File: config.mk
export PLATFORM = asap7
export DESIGN_NAME = givens_row_sequencer
export DESIGN_NICKNAME = d
export VERILOG_FILES = /design/src/rtl/givens_row_sequencer.sv
export SDC_FILE = /design/constraint.sdc
export NUM_CORES = 1
export LEC_CHECK = 0
export BUFFER_PORTS_ARGS = -buffer_cell BUFx2_ASAP7_75t_R
export CAP_MARGIN = 20
export CORE_MARGIN = 2
export CORE_UTILIZATION = 52
export CORNER = BC
export DETAILED_ROUTE_END_ITERATION = 6
export GPL_TIMING_DRIVEN = 0
export PLACE_DENSITY = 0.87
export SYNTH_ARGS = -nofsm -noshare
export SYNTH_HDL_FRONTEND = slang
export SYNTH_SLANG_ARGS = --single-unit
File: constraint.sdc
# times in ps, capacitances in fF
create_clock -name clk -period 256 [get_ports clk]
set_input_delay 0 -clock clk [delete_from_list [all_inputs] [get_ports clk]]
set_output_delay 0 -clock clk [all_outputs]
set_load 2 [all_outputs]
File: src/rtl/givens_row_sequencer.sv
`default_nettype none
// ============================================================================
// Module   : givens_row_sequencer
// Brief    : Streams one matrix row pair-by-pair through an external CORDIC,
//            vectoring the pivot pair and rotating the rest by its angle.
//            Optional quadrant fix via macro GIVENS_QUAD_FIX_EN.
// Revision : 1.0
// ============================================================================
module givens_row_sequencer #(
    parameter int N_ELEMS = 4,
    parameter int TIMEOUT = 8
) (
    input  logic        clk,
    input  logic        rst_n,
    input  logic        in_valid,
    output logic        in_ready,
    input  logic [31:0] in_a,
    input  logic [31:0] in_b,
    output logic        out_valid,
    input  logic        out_ready,
    output logic [31:0] out_a,
    output logic [31:0] out_b,
    output logic        out_last,
    output logic [31:0] angle,
    output logic        busy,
    output logic        err,
    input  logic        err_clr,
    output logic        cdc_enable,
    output logic        cdc_select,
    output logic [31:0] cdc_x,
    output logic [31:0] cdc_y,
    output logic [31:0] cdc_z,
    input  logic [31:0] cdc_x_out,
    input  logic [31:0] cdc_y_out,
    input  logic [31:0] cdc_z_out,
    input  logic        cdc_done
);

    localparam int c_cnt_w = (N_ELEMS > 1) ? $clog2(N_ELEMS) : 1;
    localparam int c_tmo_w = $clog2(TIMEOUT + 1);
    localparam logic [c_cnt_w-1:0] c_cnt_last = c_cnt_w'(N_ELEMS - 1);
    localparam logic [c_tmo_w-1:0] c_tmo_last = c_tmo_w'(TIMEOUT - 1);

    localparam logic [2:0] c_idle  = 3'd0;
    localparam logic [2:0] c_issue = 3'd1;
    localparam logic [2:0] c_wait  = 3'd2;
    localparam logic [2:0] c_emit  = 3'd3;
    localparam logic [2:0] c_error = 3'd4;

    logic [2:0]         r_state;
    logic [c_cnt_w-1:0] r_cnt;
    logic [c_tmo_w-1:0] r_tmo;
    logic               r_run;
    logic [31:0]        r_out_a;
    logic [31:0]        r_out_b;
    logic [31:0]        r_angle;
    logic [31:0]        r_cdc_x;
    logic [31:0]        r_cdc_y;
    logic [31:0]        r_cdc_z;
    logic               r_cdc_sel;
    logic               r_last;
    logic               r_err;

    logic [31:0]        w_a;
    logic [31:0]        w_b;
    logic               w_pivot;
    logic               w_row_end;
    logic               w_in_hs;
    logic               w_out_hs;

    assign w_pivot   = (r_cnt == '0);
    assign w_row_end = (r_cnt == c_cnt_last);

    // r_run keeps in_ready low until the first edge after reset release
    assign in_ready  = r_run && (r_state == c_idle);
    assign w_in_hs   = in_valid && in_ready;
    assign out_valid = (r_state == c_emit);
    assign w_out_hs  = out_valid && out_ready;

    assign out_a      = r_out_a;
    assign out_b      = r_out_b;
    assign out_last   = r_last;
    assign angle      = r_angle;
    assign err        = r_err;
    assign busy       = !((r_state == c_idle) && w_pivot);
    assign cdc_enable = (r_state == c_issue);
    assign cdc_select = r_cdc_sel;
    assign cdc_x      = r_cdc_x;
    assign cdc_y      = r_cdc_y;
    assign cdc_z      = r_cdc_z;

`ifdef GIVENS_QUAD_FIX_EN
    logic r_flip;
    logic w_flip;

    // A negative pivot is mirrored into the right half-plane; the whole row follows
    assign w_flip = w_pivot ? in_a[31] : r_flip;
    assign w_a    = w_flip ? -in_a : in_a;
    assign w_b    = w_flip ? -in_b : in_b;

    always_ff @(posedge clk or negedge rst_n) begin
        if (!rst_n) begin
            r_flip <= 1'b0;
        end else if (w_in_hs) begin
            r_flip <= w_flip;
        end else if ((w_out_hs && w_row_end) || ((r_state == c_error) && err_clr)) begin
            r_flip <= 1'b0;
        end
    end
`else
    assign w_a = in_a;
    assign w_b = in_b;
`endif

    always_ff @(posedge clk or negedge rst_n) begin
        if (!rst_n) begin
            r_state   <= c_idle;
            r_cnt     <= '0;
            r_tmo     <= '0;
            r_run     <= 1'b0;
            r_out_a   <= '0;
            r_out_b   <= '0;
            r_angle   <= '0;
            r_cdc_x   <= '0;
            r_cdc_y   <= '0;
            r_cdc_z   <= '0;
            r_cdc_sel <= 1'b0;
            r_last    <= 1'b0;
            r_err     <= 1'b0;
        end else begin
            r_run <= 1'b1;
            case (r_state)
                c_idle: begin
                    if (w_in_hs) begin
                        r_cdc_x   <= w_a;
                        r_cdc_y   <= w_b;
                        r_cdc_sel <= w_pivot;
                        r_cdc_z   <= w_pivot ? 32'd0 : -r_angle;
                        r_state   <= c_issue;
                    end
                end
                c_issue: begin
                    r_tmo   <= '0;
                    r_state <= c_wait;
                end
                c_wait: begin
                    // done takes priority over a timeout expiring on the same cycle
                    if (cdc_done) begin
                        r_out_a <= cdc_x_out;
                        r_out_b <= w_pivot ? 32'd0 : cdc_y_out;
                        if (w_pivot) begin
                            r_angle <= cdc_z_out;
                        end
                        r_last  <= w_row_end;
                        r_state <= c_emit;
                    end else if (r_tmo == c_tmo_last) begin
                        r_err   <= 1'b1;
                        r_state <= c_error;
                    end else begin
                        r_tmo <= r_tmo + 1'b1;
                    end
                end
                c_emit: begin
                    if (out_ready) begin
                        r_cnt   <= w_row_end ? '0 : r_cnt + 1'b1;
                        r_state <= c_idle;
                    end
                end
                c_error: begin
                    if (err_clr) begin
                        r_err   <= 1'b0;
                        r_cnt   <= '0;
                        r_state <= c_idle;
                    end
                end
                default: r_state <= c_idle;
            endcase
        end
    end

endmodule
`default_nettype wire

# Word level (Yosys, flattened, before mapping)
# Cells that the tools add are included.
[word_totals]
ff_bits = 205
in_bits = 166
out_inout_bits = 199
elab_cells = 64
[classes]
add_sub_neg = 3
eq_ne = 13
n_mux = 19
reduce_logical = 16
[op_table]
columns = ["op", "count"]
rows = [
  ["$mux 32", 2],
  ["$neg 32->32", 1],
  ["$mux 3", 5],
  ["$pmux 3 s5", 1],
  ["$ne 2x2->1 const B", 5],
  ["$reduce_and 3->1", 3],
  ["$mux 4", 2],
  ["$pmux 4 s2", 1],
  ["$reduce_and 4->1", 2],
  ["$eq 3x2->1 const B", 2],
  ["$mux 2", 3],
  ["$reduce_bool 2->1", 3],
  ["$add 4x1->4 const B", 1],
  ["$eq 4x3->1 const B", 1],
  ["$pmux 2 s2", 1],
  ["$reduce_and 2->1", 2],
  ["$eq 3x1->1 const B", 1],
  ["$eq 3x3->1 const B", 1],
  ["$logic_and 1x1->1", 3],
  ["$logic_not 3->1", 1],
  ["$mux 1", 3],
  ["$ne 3x3->1 const B", 1],
  ["$add 2x1->2 const B", 1],
  ["$eq 2x2->1 const B", 1],
  ["other kinds (4)", 4],
]

# Longest topological paths before layout
# Gate-level depths: netlist of the first run.
[logic_depth]
depth_word = 5
mapped_depth = 8
ltp_nobuf = 5

# Worst setup path after synthesis of the first run
# No wires, ideal clock.
[synth_path]
kind = "reg-to-reg"
from = "register r_angle[1], in the netlist angle[1]"
to = "register r_cdc_z[22], in the netlist cdc_z[22]"
setup_ps = 15.4
arrival_time_ps = 203.2
required_ps = 240.6
setup_slack_ps = 37.3
stages_incl_launch_ff = 7
n_path_buf = 1
period_less_slack_ps = 218.7
cell_sequence = "DFFASRHQNx1 -> AND5x2 -> AND5x1 -> BUFx3 -> AND4x1 -> XNOR2x2 -> OAI22x1"
[synth_via]
elab_chain_len = 2
[synth_rtl]
columns = ["item", "line", "text"]
rows = [
  ["start: declaration", "56", "logic [31:0] r_angle;"],
  ["start signal: assignment", "152", "r_angle <= cdc_z_out;"],
  ["$neg 32->32", "138", "r_cdc_z <= w_pivot ? 32'd0 : -r_angle;"],
  ["$mux 32", "138", ""],
  ["end signal: assignment", "138", ""],
  ["end: declaration", "59", "logic [31:0] r_cdc_z;"],
]
# No other way between the ends.
# A chain may end at the register's enable or synchronous reset.

# Worst setup path in the final report of the first run
[layout_path]
from = "register r_state[0]"
to = "register r_cdc_y[6], in the netlist cdc_y[6]"
[layout_via]
elab_chain_len = 4
[layout_rtl]
columns = ["item", "line", "text"]
rows = [
  ["start: declaration", "50", "logic [2:0] r_state;"],
  ["start signal: assignment", "117", "r_state <= c_idle;"],
  ["start signal: assignment", "139", "r_state <= c_issue;"],
  ["start signal: assignment", "144", "r_state <= c_wait;"],
  ["$logic_not 3->1 (*)", "75, 132", ""],
  ["$logic_and 1x1->1", "75", "assign in_ready = r_run && (r_state == c_idle);"],
  ["$logic_and 1x1->1", "76", "assign w_in_hs = in_valid && in_ready;"],
  ["$reduce_and 2->1 (no line) (*)", "n/a", ""],
  ["end signal: assignment", "136", "r_cdc_y <= w_b;"],
  ["end: declaration", "58", "logic [31:0] r_cdc_y;"],
]
# Mark *: on every way between the ends. The rest lies on a longest branch, timed or not.

==> out/results.tsv, run 1 <==
stage	metric	value	unit
synthesis	async_flop_share	100	%
route	m3_length	3.44	mm
layout	nNetsFinal	2477	
synthesis	ys_top_cells_by_area	DFFASRHQNx1 (55%), AO21x1 (11%), AND2x2 (7.0%)	
layout	seq_area	77.7	um^2
synthesis	ys_ff_latch	205	
route	wl_per_cell	2.83	um
setup_path	cp.arrival	318	ps
timing	holdWs	-9.95	ps
pwr	power.density	31100	mW/mm^2
synthesis	synth_top_area_cell	DFFASRHQNx1	
status	violations	negative hold slack, negative setup slack	
grt	grt_start_max_net_pins	74	
timing	setup_viol	6	
setup_path	crit_path_end_kind	flip-flop	
synthesis	yosysUniqueCellTypes	35	
clock_tree	clkTransAtPathRegs	15	ps
route	drc	0	
setup_path	cp.required	315	ps
pwr	vdd_drop_max	0.0178	V
route	drtIter0Drc	403	
clock_tree	cts.sinks	205	
layout	antenna_cells	0	
layout	syn2layout_area_growth	71.9	%
timing	drv_slew	0	
floorplan	rows	60	
flow_run	max-cap-violations	0	
clock_tree	ctsResizeCount	0	
clock_tree	cts_tree	done	
route	wirelength	6.92	mm
route	vias	17100	
place	port_buffers	363	
layout	multi_input_area	49.0	um^2
route	vias_per_cell	6.99	
clock_tree	cts_buffer_depth	3	
clock_tree	cts_buffers	24	
layout	drive_gt1_share	59.0	%
timing	fin_skew	8.03	ps
route	antenna_left	0	
floorplan	dieWidth	20.4	um
clock_tree	insertion_delay	75	ps
worst_hold_path	hold_class	in2reg	
synthesis	yosys_warnings	1	
route	dr.pass1.iters	4	
place	gp_congestion	0.569	
floorplan	dieArea	418	um^2
grt	overflow	0	
layout	layout.cells.most_common	BUFx2	
timing	relSlewSlack	57.3	%
timing	min_period	258	ps
layout	n_fill_cell	701	
status	status	complete, but fails checks	
pwr	power.leakage	0.123	uW
synthesis	yosys.area.top_type_share	55.3	%
setup_path	worstSetupPathType	reg2reg	
clock_tree	cts-root-buf	BUFx4	
floorplan	pin_count	365	
synthesis	syn_area	140	um^2
floorplan	core_area	265	um^2
timing	hold_viol_final	16	
floorplan	die_h	20.4	um
timing	period_share	101	%
route	m4_length	1.21	mm
synthesis	ys.flop_type	DFFASRHQNx1	
synthesis	netlist_instances	966	
synthesis	ys_seq_area_share	55.3	%
floorplan	start_util	53.0	%
timing	fmax	3870	MHz
timing	setup_tns	-8.56	ps
grt	grt_usage	13.5	%
synthesis	syn_avg_cell_area	0.145	um^2
timing	finalWorstSetupSlack	-2.41	ps
timing	worst_pin_slew	137	ps
grt	grt_pass1_vias	12500	
layout	layout_common_cells	BUFx2 (1161), INVx1 (207), TIEHIx1 (206), DFFASRHQNx1 (205), AO21x1 (172)	
pwr	finalPower	7500	uW
clock_tree	cts_max_level	1	
setup_path	worstSetupStartpointType	flip-flop	
route	wl_m2	1.55	mm
place	dp_hpwl	3.07	mm
grt	grt_pass1_wl	7.10	mm
setup_path	cp_max_fo	10	
-- cell usage after synthesis, types with 2 or more instances --
| cell | instances |
|---|---|
| OR2x2 | 3 |
| OA21x2 | 2 |
| AO21x1 | 172 |
| OR3x1 | 5 |
| BUFx3 | 13 |
| NAND2x1 | 9 |
| OAI21x1 | 5 |
| BUFx4f | 2 |
| BUFx2 | 43 |
| AND5x2 | 3 |
| AOI21x1 | 2 |
| INVx1 | 207 |
| AND5x1 | 5 |
| XNOR2x2 | 27 |
| OAI22x1 | 28 |
| AND3x1 | 53 |
| AND2x2 | 113 |
| AND4x2 | 5 |
| NOR2x1 | 36 |
| AND4x1 | 14 |
| DFFASRHQNx1 | 205 |
-- path summary, 6_finish.rpt --
path | slack, ps | startpoint | to | depth (start not counted)
min in group asynchronous | 0.8 | rst_n | out_a[31] | 6
worst max-delay path | -2 | r_state[0] | cdc_y[6] | 9
max in group asynchronous | 134 | rst_n | angle[30] | 8
worst max register to register | -2 | r_state[0] | cdc_y[6] | 9
worst min register to register | 39 | cdc_z[10] | cdc_z[10] | 1
worst min-delay path | -10 | in_a[26] | cdc_x[26] | 6
-- where the power goes --
| part | internal (uW) | switching (uW) |
|---|---|---|
| Clock | 647 | 469 |
| Sequential | 1880 | 397 |
| Combinational | 2050 | 2050 |
-- per-stage QoR --
stage                     setup WS (ps)  std cells  util (%)  hold slack [ps]  cell area [um^2]
after floorplan                    37.3       1171         -            -16.9               149
after global placement           -0.595       1654      67.7             14.0               179
after detailed placement           25.0       1657      68.1             8.71               180
after CTS                          18.2       2038      79.9            -49.6               212
after global routing              -5.46       2446      91.1            -12.8               241
final                             -2.41       2446      91.1            -9.95               241
-- critical path: stages (launching register included) --
cell and delay [ps]:
DFFASRHQNx1 44, BUFx2 25, AND3x1 33, AND3x1 21
BUFx3 23, BUFx2 30, AND2x2 20, BUFx2 13
AO21x1 13, BUFx2 14
-- final cells by class --
class	count	area share, %
tap	120	1.45
tie	206	3.73
timing repair buffer	1114	34.0
sequential	205	32.2
buffer	59	1.93
inverter	207	3.75
multi-input combinational	494	20.3
clock buffer	41	2.70
-- layer usage --
| layer | track usage [%] | up-vias | part of all wire [%] |
|---|---|---|---|
| M5 | 5.82 | 8 | 10 |
| M1 | - | 5508 | - |
| M7 | 0 | - | 0.23 |
| M6 | 0 | 6 | 0.014 |
| M4 | 4.13 | 495 | 17 |
| M2 | 26.4 | 8589 | 22 |
| M3 | 29.4 | 2500 | 50 |
-- cell families after synthesis --
| group | synth area share (%) |
|---|---|
| flops | 55.3 |
| compound gates | 15.2 |
| xor+xnor | 3.32 |
| simple gates | 16.4 |
| other cells | 0.0311 |
| buf+inv | 9.76 |
-- state kept, by name, indices dropped and copies added (netlist names) --
register	cells
angle	32
r_run	1
out_b	32
r_tmo	4
r_state	3
cdc_z	32
out_a	32
out_last	1
r_cnt	2
cdc_y	32
cdc_select	1
cdc_x	32
err	1
-- repair_timing --
action | in CTS | in global routing
hold endpoints to repair | 342 | 173
setup buffers | 0 | 0
hold buffers | 340 | 408
Power figures use the tool's default switching activity.
==> run 2, diff against run 1 <==
==> constraint.sdc (replaced) <==
# times in ps, capacitances in fF
create_clock -name clk -period 256 [get_ports clk]
set_input_delay 12.8 -clock clk [delete_from_list [all_inputs] [get_ports clk]]
set_output_delay 12.8 -clock clk [all_outputs]
set_load 2 [all_outputs]
==> run 2 against run 1 <==
Compared with the run above: the flow finishes with violations (negative setup slack); routed wire length is 7.1% lower; critical endpoint is now cdc_x[30]; total power decreased by 1.8%; highest routed layer unchanged; via count down 5.0%; first-iteration DRC count decreased by 0.99%; non-clock buffer count down 84; global-route usage about the same; fmax shrank 0.34%.
==> out/results.tsv, run 2 (same netlist as run 1, synthesis figures left out) <==
stage	metric	value	unit
floorplan	core_area	265	um^2
setup_path	cpPeakStageDelay	43	ps
timing	hold_viol_final	0	
route	vias_per_cell	6.88	
layout	layout_common_cells	BUFx2 (1077), INVx1 (207), TIEHIx1 (206), DFFASRHQNx1 (205), AO21x1 (172)	
clock_tree	clkTransAtPathRegs	13	ps
setup_path	crit_path_end_kind	flip-flop	
timing	fmax	3860	MHz
floorplan	dieWidth	20.4	um
place	dp_slack	25.0	ps
layout	antenna_cells	0	
floorplan	start_util	53.0	%
pwr	power.density	31300	mW/mm^2
timing	setup_viol	6	
route	vias	16200	
floorplan	die_h	20.4	um
route	wl_m2	1.53	mm
grt	grt_pass1_vias	12500	
clock_tree	insertion_delay	74	ps
layout	layout.cells.most_common	BUFx2	
place	gp_congestion	0.569	
layout	drive_gt1_share	57.5	%
timing	holdWs	0.701	ps
route	dr.pass1.iters	4	
layout	syn2layout_area_growth	67.5	%
timing	relSlewSlack	52.5	%
timing	worst_pin_slew	152	ps
setup_path	critPathBufInv	5	
status	status	complete, but fails checks	
timing	finalWorstSetupSlack	-3.28	ps
setup_path	cp.depth	9	
layout	multi_input_area	49.0	um^2
route	wl_per_cell	2.72	um
grt	grt_usage	13.5	%
setup_path	cp_top_family	buffers and inverters	
timing	min_period	259	ps
floorplan	pin_count	365	
clock_tree	cts_buffer_depth	3	
grt	grt_start_max_net_pins	74	
route	antenna_left	0	
timing	period_share	101	%
clock_tree	cts_max_level	1	
setup_path	cp_common_cell	BUFx2	
grt	overflow	0	
route	m3_length	3.27	mm
place	dp_hpwl	3.07	mm
setup_path	reg2reg_depth	9	
clock_tree	cts_tree	done	
clock_tree	ctsResizeCount	0	
setup_path	cp.arrival	315	ps
route	maxUsedRoutingLayer	M7	
layout	fin_util	88.8	%
setup_path	cp.required	312	ps
setup_path	cp_slowest_cell	DFFASRHQNx1	
timing	fin_skew	8.50	ps
layout	seq_area	77.7	um^2
route	drtIter0Drc	399	
status	violations	negative setup slack	
route	wirelength	6.43	mm
timing	drv_slew	0	
route	m4_length	1.06	mm
place	port_buffers	363	
floorplan	rows	60	
flow_run	max-cap-violations	0	
setup_path	worstPathCellList	BUFx2 > AND3x1 > AND3x1 > BUFx3 > BUFx2 > AND2x2 > BUFx2 > AO21x1 > BUFx2	
clock_tree	cts-root-buf	BUFx4	
clock_tree	cts_setup_buffers	0	
layout	n_fill_cell	752	
worst_hold_path	hold_class	in2async	
layout	nNetsFinal	2393	
pwr	power.leakage	0.120	uW
clock_tree	cts_buffers	24	
setup_path	worstSetupPathType	reg2reg	
floorplan	dieArea	418	um^2
setup_path	cp_max_fo	10	
route	drc	0	
clock_tree	cts.sinks	205	
clock_tree	ctsHoldBuffers	341	
grt	grt_pass1_wl	7.10	mm
setup_path	worstSetupStartpointType	flip-flop	
pwr	vdd_drop_max	0.0208	V
[run 2: cell types whose count changed in the layout (fill, tap and decap cells not counted)]
cell / delta
BUFx2: -84
[run 2: cell type report]
class                   count  area share (%)
inverters                 207            3.85
tie cells                 206            3.83
multi-input cells         494            20.8
well taps                 120            1.49
clock buffers              41            2.77
flip-flops and latches    205            33.0
plain buffers              59            1.98
repair buffers           1030            32.2
[run 2: worst register-to-register path, stage by stage (launching register included)]
cell and delay, ps:
DFFASRHQNx1 43, BUFx2 28, AND3x1 33, AND3x1 20, BUFx3 22, BUFx2 32, AND2x2 23, BUFx2 13
AO21x1 11, BUFx2 14
[run 2: per-layer routing]
layer,vias to the layer above,global-route usage (%)
M1,5340,-
M2,8204,26.3
M3,2243,29.2
M4,437,4.37
M5,10,5.98
M6,10,0
M7,-,0
[run 2: where the power goes]
group          switching, uW  total, uW  internal (uW)
registers                384       2270           1890
clock network            455       1100            647
logic                   1990       3990           2000
total                   2830       7360           4540
[run 2: final timing paths]
kind | from | to | slack, ps
setup reg to reg | r_state[2] | cdc_x[30] | -3
hold / removal | rst_n | out_a[18] | 0.7
min in group clk | cdc_z_out[18] | angle[18] | 2
setup / recovery | r_state[2] | cdc_x[30] | -3
max in group asynchronous | rst_n | cdc_x[15] | 133
hold reg to reg | cdc_z[25] | cdc_z[25] | 39
[run 2: through the flow]
| step | instances | instance area [um^2] | setup TNS, ps | total power (uW) |
|---|---|---|---|---|
| after floorplan | 1171 | 149 | 0 | 4260 |
| after CTS | 2039 | 212 | 0 | 6710 |
| after global placement | 1654 | 179 | -733 | 5190 |
| after detailed placement | 1657 | 180 | 0 | 5230 |
| after global routing | 2362 | 235 | -14.4 | 7490 |
| final | 2362 | 235 | -10.1 | 7360 |
==> run 3, diff against run 2 <==
- CORE_UTILIZATION: 52 -> 40
- PLACE_DENSITY: 0.87 -> 0.71
==> run 3 against run 2 <==
Compared with the run above: worst setup slack better by 7.5 ps; global-route usage decreased by 3.5 points; the run now ends clean; clock skew down 2.0 ps.
==> out/results.tsv, run 3 (same netlist as run 1, synthesis figures left out) <==
stage	metric	value	unit
status	status	finished clean	
layout	n_fill_cell	1364	
setup_path	cp_top_family	buffers and inverters	
clock_tree	cts-root-buf	BUFx4	
clock_tree	cts_buffer_depth	3	
timing	setup_viol	0	
floorplan	start_util	41.0	%
setup_path	worstSetupPathType	reg2reg	
layout	layout.cells.most_common	BUFx2	
floorplan	pin_count	365	
layout	layout_common_cells	BUFx2 (1109), INVx1 (207), TIEHIx1 (206), DFFASRHQNx1 (205), AO21x1 (172)	
place	gp_congestion	0.582	
floorplan	rows	68	
pwr	vdd_drop_max	0.00766	V
clock_tree	cts_buffers	24	
grt	grt_pass1_wl	6.57	mm
clock_tree	cts_setup_buffers	0	
setup_path	critPathBufInv	5	
route	drc	0	
route	drtIter0Drc	283	
setup_path	cp_slowest_cell	DFFASRHQNx1	
layout	finalInstanceArea	238	um^2
clock_tree	clkTransAtPathRegs	13	ps
grt	grt_usage	9.95	%
clock_tree	ctsHoldBuffers	344	
clock_tree	cts_tree	done	
setup_path	cp_max_fo	10	
place	port_buffers	363	
grt	grt_start_max_net_pins	61	
route	wirelength	5.34	mm
setup_path	worstSetupStartpointType	flip-flop	
timing	relSlewSlack	46.8	%
layout	nNetsFinal	2423	
timing	worst_pin_slew	170	ps
floorplan	dieArea	517	um^2
route	antenna_left	0	
route	dr.pass1.iters	4	
timing	period_share	98.4	%
floorplan	die_h	22.7	um
layout	fin_util	69.4	%
setup_path	cpPeakStageDelay	39	ps
route	wl_per_cell	2.22	um
setup_path	cp.depth	9	
setup_path	crit_path_end_kind	flip-flop	
grt	grt_pass1_vias	11900	
setup_path	cp.arrival	307	ps
clock_tree	ctsResizeCount	0	
setup_path	reg2reg_depth	9	
pwr	finalPower	7190	uW
route	vias_per_cell	6.11	
layout	antenna_cells	0	
grt	overflow	0	
worst_hold_path	hold_class	in2async	
timing	fin_skew	6.52	ps
timing	hold_viol_final	0	
floorplan	core_area	343	um^2
timing	drv_slew	0	
setup_path	worstPathCellList	BUFx2 > AND3x1 > AND3x1 > BUFx3 > BUFx2 > AND2x2 > BUFx2 > AO21x1 > BUFx2	
floorplan	dieWidth	22.7	um
flow_run	max-cap-violations	0	
setup_path	cp.required	311	ps
place	dpl-instance-area	181	um^2
pwr	power.leakage	0.121	uW
setup_path	cp_common_cell	BUFx2	
clock_tree	insertion_delay	73	ps
timing	min_period	252	ps
pwr	power.density	30200	mW/mm^2
timing	fmax	3970	MHz
clock_tree	cts_max_level	1	
layout	syn2layout_area_growth	69.4	%
timing	setup_tns	0	ps
place	dp_hpwl	3.21	mm
route	vias	14700	
layout	drive_gt1_share	58.1	%
clock_tree	cts.sinks	205	
## run 3: changes by cell type in the layout (fill, tap and decap cells not counted)
cell	before	now
BUFx2	1077	1109
BUFx8	27	26
## run 3: layout make-up
cell class / instances / area, um^2 / area share [%]
Tap cell: 136 / 3.97 / 1.67
Tie cell: 206 / 9.01 / 3.79
Multi-Input combinational cell: 494 / 49.0 / 20.6
Sequential cell: 205 / 77.7 / 32.7
Buffer: 59 / 4.65 / 1.95
Timing Repair Buffer: 1060 / 78.0 / 32.8
Inverter: 207 / 9.05 / 3.80
Clock buffer: 42 / 6.49 / 2.73
## run 3: worst paths after layout
kind / start / slack (ps) / end
worst max register to register: r_state[2] / 4 / cdc_x[29]
min in group clk: in_valid / 7 / cdc_z[2]
worst min-delay path: rst_n / 2 / angle[14]
max in group asynchronous: rst_n / 116 / out_a[18]
worst max-delay path: r_state[2] / 4 / cdc_x[29]
worst min register to register: out_last / 38 / out_last
## run 3: per-layer routing
metal / vias up / routed length [um] / global-route usage (%)
M5: 2 / 388 / 3.83
M4: 288 / 717 / 3.88
M6: 2 / 0 / 0.0120
M2: 7633 / 1560 / 20.5
M3: 1399 / 2660 / 20.4
M7: - / 5 / 0.0877
M1: 5400 / - / -
## run 3: where the power goes
part           internal (uW)  total, uW  switching (uW)  leakage, uW
combinational           2040       3900            1860       0.0925
sequential              1890       2230             341       0.0230
clock                    639       1070             427      0.00553
total                   4560       7190            2630        0.121
## run 3: per-stage QoR
| stage | cells | hold WS, ps | setup WS [ps] |
|---|---|---|---|
| after global routing | 2409 | 1.96 | -1.06 |
| after CTS | 2059 | -38.7 | 12.6 |
| final | 2409 | 1.73 | 4.21 |
| after floorplan | 1171 | -4.10 | 37.3 |
| after global placement | 1670 | 26.9 | -23.1 |
| after detailed placement | 1673 | 24.8 | 23.6 |
## run 3: worst min-delay path, stage by stage
cell and delay [ps]:
BUFx2 10, BUFx2 11, BUFx4 16, BUFx2 52
